==> config.mk <==
export PLATFORM = ihp-sg13g2
export DESIGN_NAME = regfile_sequencer_flat
export DESIGN_NICKNAME = d
export VERILOG_FILES = /design/src/rtl/regfile_sequencer_if.sv /design/src/rtl/regfile_sequencer.sv /design/src/flat_wrapper.sv
export SDC_FILE = /design/constraint.sdc
export NUM_CORES = 1
export LEC_CHECK = 0
export BUFFER_PORTS_ARGS = -buffer_cell sg13g2_buf_2
export CAP_MARGIN = 15
export CORE_MARGIN = 35
export CORE_UTILIZATION = 50
export DETAILED_ROUTE_END_ITERATION = 12
export HOLD_SLACK_MARGIN = 0.15
export PLACE_DENSITY_LB_ADDON = 0.1
export SYNTH_ARGS = -nofsm -noshare
export SYNTH_HDL_FRONTEND = slang
export SYNTH_SLANG_ARGS = --single-unit
==> constraint.sdc <==
create_clock -name CLKb -period 2.61 [get_ports CLKb]
set_clock_uncertainty 0.05 [all_clocks]
set_input_delay 0.522 -clock CLKb [delete_from_list [all_inputs] [get_ports CLKb]]
set_output_delay 0.522 -clock CLKb [all_outputs]
set_load 0.005 [all_outputs]
==> src/rtl/regfile_sequencer_if.sv <==
// Instruction handshake plus register-file / ALU strobe bundle between the
// sequencer (master) and the datapath/instruction source (slave).
interface regfile_sequencer_if;
    logic [9:0] INSTR;
    logic       INSTR_VALID;
    logic       INSTR_READY;
    logic       EXT_VALID;
    logic       ENW;
    logic [1:0] WRA;
    logic       ENR0;
    logic [1:0] RDA0;
    logic       ENR1;
    logic [1:0] RDA1;
    logic [1:0] BUS_SEL;
    logic       A_LD;
    logic       G_LD;
    logic [1:0] ALU_OP;
    logic       DONE;
    logic       ILLEGAL;

    modport master (
        input  INSTR, INSTR_VALID, EXT_VALID,
        output INSTR_READY, ENW, WRA, ENR0, RDA0, ENR1, RDA1,
               BUS_SEL, A_LD, G_LD, ALU_OP, DONE, ILLEGAL
    );

    modport slave (
        output INSTR, INSTR_VALID, EXT_VALID,
        input  INSTR_READY, ENW, WRA, ENR0, RDA0, ENR1, RDA1,
               BUS_SEL, A_LD, G_LD, ALU_OP, DONE, ILLEGAL
    );
endinterface

==> src/rtl/regfile_sequencer.sv <==
// Multi-cycle sequencer for a 4 x 10-bit register file: decodes one instruction
// per handshake and drives write/read/bus/ALU strobes as Moore outputs.
module regfile_sequencer (
    input  logic                       CLKb,
    input  logic                       RST,
    regfile_sequencer_if.master        bus
);
    typedef enum logic [2:0] {
        S_IDLE    = 3'd0,
        S_LD_WAIT = 3'd1,
        S_LD_WR   = 3'd2,
        S_MOV_WR  = 3'd3,
        S_ALU_RD  = 3'd4,
        S_ALU_EX  = 3'd5,
        S_ALU_WB  = 3'd6,
        S_DONE    = 3'd7
    } state_t;

    state_t     r_state;
    state_t     w_state_nxt;
    logic [9:0] r_ir;
    logic [9:0] w_ir_nxt;
    logic [2:0] w_op_diff;

    logic       w_ready, w_enw, w_enr0, w_enr1, w_ald, w_gld, w_done, w_illegal;
    logic [1:0] w_wra, w_rda0, w_rda1, w_bus_sel, w_alu_op;
    logic       r_ready, r_enw, r_enr0, r_enr1, r_ald, r_gld, r_done, r_illegal;
    logic [1:0] r_wra, r_rda0, r_rda1, r_bus_sel, r_alu_op;

    // State and instruction register; the outputs are registered from the
    // decode of the next state so they line up with the state they belong to.
    always_ff @(posedge CLKb) begin
        if (RST) begin
            r_state   <= S_IDLE;
            r_ir      <= 10'd0;
            r_ready   <= 1'b1;
            r_enw     <= 1'b0;
            r_wra     <= 2'd0;
            r_enr0    <= 1'b0;
            r_rda0    <= 2'd0;
            r_enr1    <= 1'b0;
            r_rda1    <= 2'd0;
            r_bus_sel <= 2'd0;
            r_ald     <= 1'b0;
            r_gld     <= 1'b0;
            r_alu_op  <= 2'd0;
            r_done    <= 1'b0;
            r_illegal <= 1'b0;
        end else begin
            r_state   <= w_state_nxt;
            r_ir      <= w_ir_nxt;
            r_ready   <= w_ready;
            r_enw     <= w_enw;
            r_wra     <= w_wra;
            r_enr0    <= w_enr0;
            r_rda0    <= w_rda0;
            r_enr1    <= w_enr1;
            r_rda1    <= w_rda1;
            r_bus_sel <= w_bus_sel;
            r_ald     <= w_ald;
            r_gld     <= w_gld;
            r_alu_op  <= w_alu_op;
            r_done    <= w_done;
            r_illegal <= w_illegal;
        end
    end

    // Next-state and instruction-latch logic.
    always_comb begin
        w_state_nxt = r_state;
        w_ir_nxt    = r_ir;
        case (r_state)
            S_IDLE: begin
                if (bus.INSTR_VALID) begin
                    w_ir_nxt = bus.INSTR;
                    case (bus.INSTR[9:7])
                        3'b000:                         w_state_nxt = S_LD_WAIT;
                        3'b001:                         w_state_nxt = S_MOV_WR;
                        3'b010, 3'b011, 3'b100, 3'b101: w_state_nxt = S_ALU_RD;
                        default:                        w_state_nxt = S_DONE;
                    endcase
                end else begin
                    w_state_nxt = S_IDLE;
                end
            end
            S_LD_WAIT: begin
                if (bus.EXT_VALID) begin
                    w_state_nxt = S_LD_WR;
                end else begin
                    w_state_nxt = S_LD_WAIT;
                end
            end
            S_LD_WR:  w_state_nxt = S_DONE;
            S_MOV_WR: w_state_nxt = S_DONE;
            S_ALU_RD: w_state_nxt = S_ALU_EX;
            S_ALU_EX: w_state_nxt = S_ALU_WB;
            S_ALU_WB: w_state_nxt = S_DONE;
            S_DONE:   w_state_nxt = S_IDLE;
            default:  w_state_nxt = S_IDLE;
        endcase
    end

    // Output decode for the upcoming state; ALU op codes are opcode minus 2.
    always_comb begin
        w_op_diff = w_ir_nxt[9:7] - 3'd2;
        w_ready   = 1'b0;
        w_enw     = 1'b0;
        w_wra     = 2'd0;
        w_enr0    = 1'b0;
        w_rda0    = 2'd0;
        w_enr1    = 1'b0;
        w_rda1    = 2'd0;
        w_bus_sel = 2'd0;
        w_ald     = 1'b0;
        w_gld     = 1'b0;
        w_alu_op  = 2'd0;
        w_done    = 1'b0;
        w_illegal = 1'b0;
        case (w_state_nxt)
            S_IDLE:    w_ready = 1'b1;
            S_LD_WAIT: w_ready = 1'b0;
            S_LD_WR: begin
                w_enw     = 1'b1;
                w_wra     = w_ir_nxt[6:5];
                w_bus_sel = 2'b01;
            end
            S_MOV_WR: begin
                w_enr0    = 1'b1;
                w_rda0    = w_ir_nxt[4:3];
                w_enw     = 1'b1;
                w_wra     = w_ir_nxt[6:5];
                w_bus_sel = 2'b11;
            end
            S_ALU_RD: begin
                w_enr0   = 1'b1;
                w_rda0   = w_ir_nxt[6:5];
                w_enr1   = 1'b1;
                w_rda1   = w_ir_nxt[4:3];
                w_ald    = 1'b1;
                w_alu_op = w_op_diff[1:0];
            end
            S_ALU_EX: begin
                w_enr1   = 1'b1;
                w_rda1   = w_ir_nxt[4:3];
                w_gld    = 1'b1;
                w_alu_op = w_op_diff[1:0];
            end
            S_ALU_WB: begin
                w_enw     = 1'b1;
                w_wra     = w_ir_nxt[6:5];
                w_bus_sel = 2'b10;
            end
            S_DONE: begin
                w_done    = 1'b1;
                w_illegal = (w_ir_nxt[9:8] == 2'b11);
            end
            default: w_ready = 1'b0;
        endcase
    end

    assign bus.INSTR_READY = r_ready;
    assign bus.ENW         = r_enw;
    assign bus.WRA         = r_wra;
    assign bus.ENR0        = r_enr0;
    assign bus.RDA0        = r_rda0;
    assign bus.ENR1        = r_enr1;
    assign bus.RDA1        = r_rda1;
    assign bus.BUS_SEL     = r_bus_sel;
    assign bus.A_LD        = r_ald;
    assign bus.G_LD        = r_gld;
    assign bus.ALU_OP      = r_alu_op;
    assign bus.DONE        = r_done;
    assign bus.ILLEGAL     = r_illegal;
endmodule

==> src/flat_wrapper.sv <==
// flat-port wrapper written by rule: the top's interface ports become plain ports
module regfile_sequencer_flat 
  (CLKb, RST, bus_INSTR, bus_INSTR_VALID, bus_EXT_VALID, bus_INSTR_READY, bus_ENW, bus_WRA, bus_ENR0, bus_RDA0, bus_ENR1, bus_RDA1, bus_BUS_SEL, bus_A_LD, bus_G_LD, bus_ALU_OP, bus_DONE, bus_ILLEGAL);
  regfile_sequencer_if bus_i ();
  input  logic CLKb;
  input  logic RST;
  input wire logic [$bits(bus_i.INSTR)-1:0] bus_INSTR;
  input wire logic [$bits(bus_i.INSTR_VALID)-1:0] bus_INSTR_VALID;
  input wire logic [$bits(bus_i.EXT_VALID)-1:0] bus_EXT_VALID;
  output wire logic [$bits(bus_i.INSTR_READY)-1:0] bus_INSTR_READY;
  output wire logic [$bits(bus_i.ENW)-1:0] bus_ENW;
  output wire logic [$bits(bus_i.WRA)-1:0] bus_WRA;
  output wire logic [$bits(bus_i.ENR0)-1:0] bus_ENR0;
  output wire logic [$bits(bus_i.RDA0)-1:0] bus_RDA0;
  output wire logic [$bits(bus_i.ENR1)-1:0] bus_ENR1;
  output wire logic [$bits(bus_i.RDA1)-1:0] bus_RDA1;
  output wire logic [$bits(bus_i.BUS_SEL)-1:0] bus_BUS_SEL;
  output wire logic [$bits(bus_i.A_LD)-1:0] bus_A_LD;
  output wire logic [$bits(bus_i.G_LD)-1:0] bus_G_LD;
  output wire logic [$bits(bus_i.ALU_OP)-1:0] bus_ALU_OP;
  output wire logic [$bits(bus_i.DONE)-1:0] bus_DONE;
  output wire logic [$bits(bus_i.ILLEGAL)-1:0] bus_ILLEGAL;
  assign bus_i.INSTR = bus_INSTR;
  assign bus_i.INSTR_VALID = bus_INSTR_VALID;
  assign bus_i.EXT_VALID = bus_EXT_VALID;
  assign bus_INSTR_READY = bus_i.INSTR_READY;
  assign bus_ENW = bus_i.ENW;
  assign bus_WRA = bus_i.WRA;
  assign bus_ENR0 = bus_i.ENR0;
  assign bus_RDA0 = bus_i.RDA0;
  assign bus_ENR1 = bus_i.ENR1;
  assign bus_RDA1 = bus_i.RDA1;
  assign bus_BUS_SEL = bus_i.BUS_SEL;
  assign bus_A_LD = bus_i.A_LD;
  assign bus_G_LD = bus_i.G_LD;
  assign bus_ALU_OP = bus_i.ALU_OP;
  assign bus_DONE = bus_i.DONE;
  assign bus_ILLEGAL = bus_i.ILLEGAL;
  regfile_sequencer u_core (.CLKb(CLKb), .RST(RST), .bus(bus_i));
endmodule
==> impl_results.html <==
<table>
<tr><th>Metric</th><th>Value</th></tr>
<tr><th colspan="2">STA</th></tr>
<tr><td>Achievable frequency</td><td>0.759 GHz</td></tr>
<tr><td>Final critical-path share of the clock period</td><td>0.505</td></tr>
<tr><td>Total Neg Setup Slack</td><td>0 ns</td></tr>
<tr><td>Worst-margin pin slew</td><td>0.244 ns</td></tr>
<tr><td>Number of max-fanout violations in the final report</td><td>0</td></tr>
<tr><td>Slack of the critical path</td><td>1.29 ns</td></tr>
<tr><td>Period minus WS final</td><td>1.32 ns</td></tr>
<tr><td>Relative slew margins</td><td>0.903</td></tr>
<tr><td>Total setup violations reported at the end of the flow</td><td>0</td></tr>
<tr><td>Number of max-slew violations in the final report</td><td>0</td></tr>
<tr><td>Final-report hold violation count</td><td>0</td></tr>
<tr><td>Setup repair after global routing missed its margin</td><td>false</td></tr>
<tr><th colspan="2">Drt</th></tr>
<tr><td>Detailed-route wire length</td><td>3880 microns</td></tr>
<tr><td>Average via count per standard cell</td><td>just over 5</td></tr>
<tr><td>Drc violations</td><td>0</td></tr>
<tr><td>Number of nets still failing antenna checks after routing</td><td>0</td></tr>
<tr><td>Violation count after the first detailed-route iteration</td><td>24</td></tr>
<tr><td>Detailed-router iteration count before antenna repair</td><td>4</td></tr>
<tr><td>Number of vias after detailed routing</td><td>around 880</td></tr>
<tr><td>Post-detailed-route wirelength per cell</td><td>22.7 microns</td></tr>
<tr><th colspan="2">Clock tree</th></tr>
<tr><td>Number of buffers created by CTS</td><td>5</td></tr>
<tr><td>Clock sinks</td><td>28</td></tr>
<tr><td>CTS max path bufs</td><td>2</td></tr>
<tr><td>Post_cts resized</td><td>0</td></tr>
<tr><td>Setup Buffers After CTS</td><td>0</td></tr>
<tr><td>Clock Pin Slew Worst Setup and Hold Paths</td><td>0.07 ns</td></tr>
<tr><td>Clock latency on the worst-skew pair</td><td>about 0.20 ns</td></tr>
<tr><td>Number of levels the H-tree was split into</td><td>2</td></tr>
<tr><td>Clock tree from TritonCTS</td><td>built</td></tr>
<tr><td>Root buf cell</td><td>sg13g2_buf_2</td></tr>
<tr><td>Cts-stage hold buffer count</td><td>0</td></tr>
<tr><th colspan="2">Cells and area</th></tr>
<tr><td>Area delta synth-&gt;final</td><td>21.2%</td></tr>
<tr><td>Share of post-route cells with drive strength above 1</td><td>0.251</td></tr>
<tr><td># nets final</td><td>187</td></tr>
<tr><td>Final std cell area, no fill</td><td>2700 sq um</td></tr>
<tr><td>Most common library cell in the layout ignoring fill and taps</td><td>sg13g2_buf_2</td></tr>
<tr><td>Antenna fix cells</td><td>0</td></tr>
<tr><td>Cell Count, Final, Fillers Out</td><td>171</td></tr>
<tr><td>Filler cell count in the final layout</td><td>211</td></tr>
<tr><td>Leading cell types in the layout, fill and taps excluded</td><td>sg13g2_buf_2 (33), sg13g2_dfrbpq_1 (28), sg13g2_tiehi (28)</td></tr>
<tr><th colspan="2">Global route</th></tr>
<tr><td>Sum of overflow across all layers after global routing</td><td>0</td></tr>
<tr><td>Largest net degree at the start of global routing</td><td>9</td></tr>
<tr><td>Global-route wire length before repair</td><td>between 5000 and 6000 microns</td></tr>
<tr><td>Initial antenna violation count</td><td>0</td></tr>
<tr><td>Via count of the first global-routing pass</td><td>895</td></tr>
<tr><td>Global routing usage summed across all routing layers</td><td>0.0292</td></tr>
<tr><th colspan="2">Yosys</th></tr>
<tr><td>Synthesized cell area</td><td>2230 sq um</td></tr>
<tr><td>#FFs+latches synth</td><td>28</td></tr>
<tr><td>Synth Instances</td><td>111</td></tr>
<tr><td>Synthesis warning total</td><td>1</td></tr>
<tr><td>Sequential share of the synthesized area</td><td>0.616</td></tr>
<tr><td>Unique masters post-synth</td><td>29</td></tr>
<tr><td>Synth Area per Inst</td><td>20.1 sq um</td></tr>
<tr><th colspan="2">Setup path</th></tr>
<tr><td>Path type of the worst setup path</td><td>input port to flip-flop</td></tr>
<tr><td>Maximum fanout along the worst path</td><td>8</td></tr>
<tr><td>R2R Setup Slk</td><td>about 1.4 ns</td></tr>
<tr><td>Critical Path Start Type</td><td>input port</td></tr>
<tr><td>Crit path arrival time</td><td>1.35 ns</td></tr>
<tr><td>Critical path data required time</td><td>2.64 ns</td></tr>
<tr><td>Category of the worst setup path capture point</td><td>flip-flop</td></tr>
<tr><th colspan="2">Place</th></tr>
<tr><td>Placement Setup Slack</td><td>approximately 1.1 ns</td></tr>
<tr><td>Total of buffers placed on input and output ports</td><td>28</td></tr>
<tr><td>Detail Placement HPWL</td><td>~3200 microns</td></tr>
<tr><td>Cell Count Post-Placement</td><td>between 150 and 200</td></tr>
<tr><td>Placed Area</td><td>roughly 2700 sq um</td></tr>
<tr><td>Last weighted congestion value of the routability-driven placer</td><td>0.513</td></tr>
<tr><th colspan="2">Power and ir drop</th></tr>
<tr><td>Total power per unit cell area</td><td>335 nW/um^2</td></tr>
<tr><td>Design Power</td><td>around 900 uW</td></tr>
<tr><td>Reported leakage power</td><td>0.0909 uW</td></tr>
<tr><td>VDD IR max</td><td>1.86 mV</td></tr>
<tr><th colspan="2">Floorplanning</th></tr>
<tr><td>Area inside the core boundary</td><td>4010 sq um</td></tr>
<tr><td>Die height</td><td>137 microns</td></tr>
<tr><td>Die span in x</td><td>137 microns</td></tr>
<tr><td>Total number of tap cells</td><td>0</td></tr>
<tr><td>Overall die area</td><td>18700 sq um</td></tr>
<tr><td>Total I/O pin count</td><td>32</td></tr>
<tr><td>Initial standard-cell utilization of the core</td><td>0.556</td></tr>
<tr><td>FP Rows</td><td>16</td></tr>
<tr><th colspan="2">Run status</th></tr>
<tr><td>Outcome</td><td>complete, no violations</td></tr>
<tr><th colspan="2">Run</th></tr>
<tr><td>Max_cap viols</td><td>0</td></tr>
<tr><th colspan="2">Hold path</th></tr>
<tr><td>Hold Crit Class</td><td>flip-flop to flip-flop</td></tr>
</table>
-- cell families after synthesis --
kind of cell	share of synthesized area
AO/OA/AOI/OAI	0.0936
multiplexers	0.0432
AND/OR/NAND/NOR	0.214
other	0.00326
flip-flops	0.616
buffers and inverters	0.0301
-- synthesized netlist by cell type (all sizes together) --
cell type	n	share of area
inv	4	0.0098
a221oi	1	0.0065
and3	5	0.029
a21o	4	0.023
a22oi	3	0.015
nor3	1	0.0041
and2	5	0.022
nor4	2	0.015
nor2	11	0.037
tiehi	1	0.0033
nor2b	11	0.046
or2	2	0.0081
nand2b	3	0.012
and4	1	0.0065
dfrbpq	28	0.62
buf	3	0.020
a21oi	7	0.033
mux2	5	0.043
nand2	8	0.026
o21ai	4	0.016
nand3	2	0.0081
-- metal layers --
layer | vias to the layer above | wire (microns) | track usage
Metal1 | 490 | - | -
Metal2 | 376 | 2040 | 0.0677
Metal3 | 9 | 1800 | 0.0507
Metal4 | 0 | 34 | 0
Metal5 | - | 0 | 0
-- where the power goes --
part | switching [uW] | internal [uW] | total [uW]
combinational | 76.9 | 66.4 | 143
clock | 76.7 | 38.5 | 115
sequential | 13.0 | 632 | 645
-- worst max-delay path: stages --
cell	delay (ns)
sg13g2_buf_2	0.06
sg13g2_nor2b_2	0.11
sg13g2_and2_2	0.19
sg13g2_a21oi_2	0.16
sg13g2_nor4_2	0.17
sg13g2_nor2b_1	0.13
-- per-stage QoR --
stage          hold WS [ns]   util
2_1_floorplan         0.223      -
3_3_place_gp          0.238  0.663
6_report              0.271  0.674
4_1_cts               0.276  0.674
3_5_place_dp          0.255  0.663
5_1_grt               0.301  0.674
-- path summary, 6_finish.rpt --
path | start | end | depth (start not counted)
worst max-delay path | bus_INSTR_VALID | u_core.bus.ILLEGAL | 6
worst min-delay path | u_core.r_ir[9] | u_core.r_ir[9] | 2
worst max register to register | u_core.r_state[2] | u_core.bus.ILLEGAL | 5
worst min register to register | u_core.r_ir[9] | u_core.r_ir[9] | 2
-- flip-flops by register name, indices dropped and copies added, names as in the netlist, 2 cells and up --
signal and flops:
u_core.r_state 3, u_core.bus.WRA 2, u_core.bus.BUS_SEL 2, u_core.bus.ALU_OP 2, u_core.r_ir 7, u_core.bus.RDA1 2
u_core.bus.RDA0 2
-- area by class of cell --
class,instances,area (sq um),share of cell area
tie cells,28,203,0.0753
repair buffers,31,276,0.102
clock buffers,5,45.4,0.0168
flip-flops and latches,28,1370,0.508
multi-input cells,75,782,0.290
inverters,4,21.8,0.00806
Note: power is estimated with default switching activity, not from simulation.
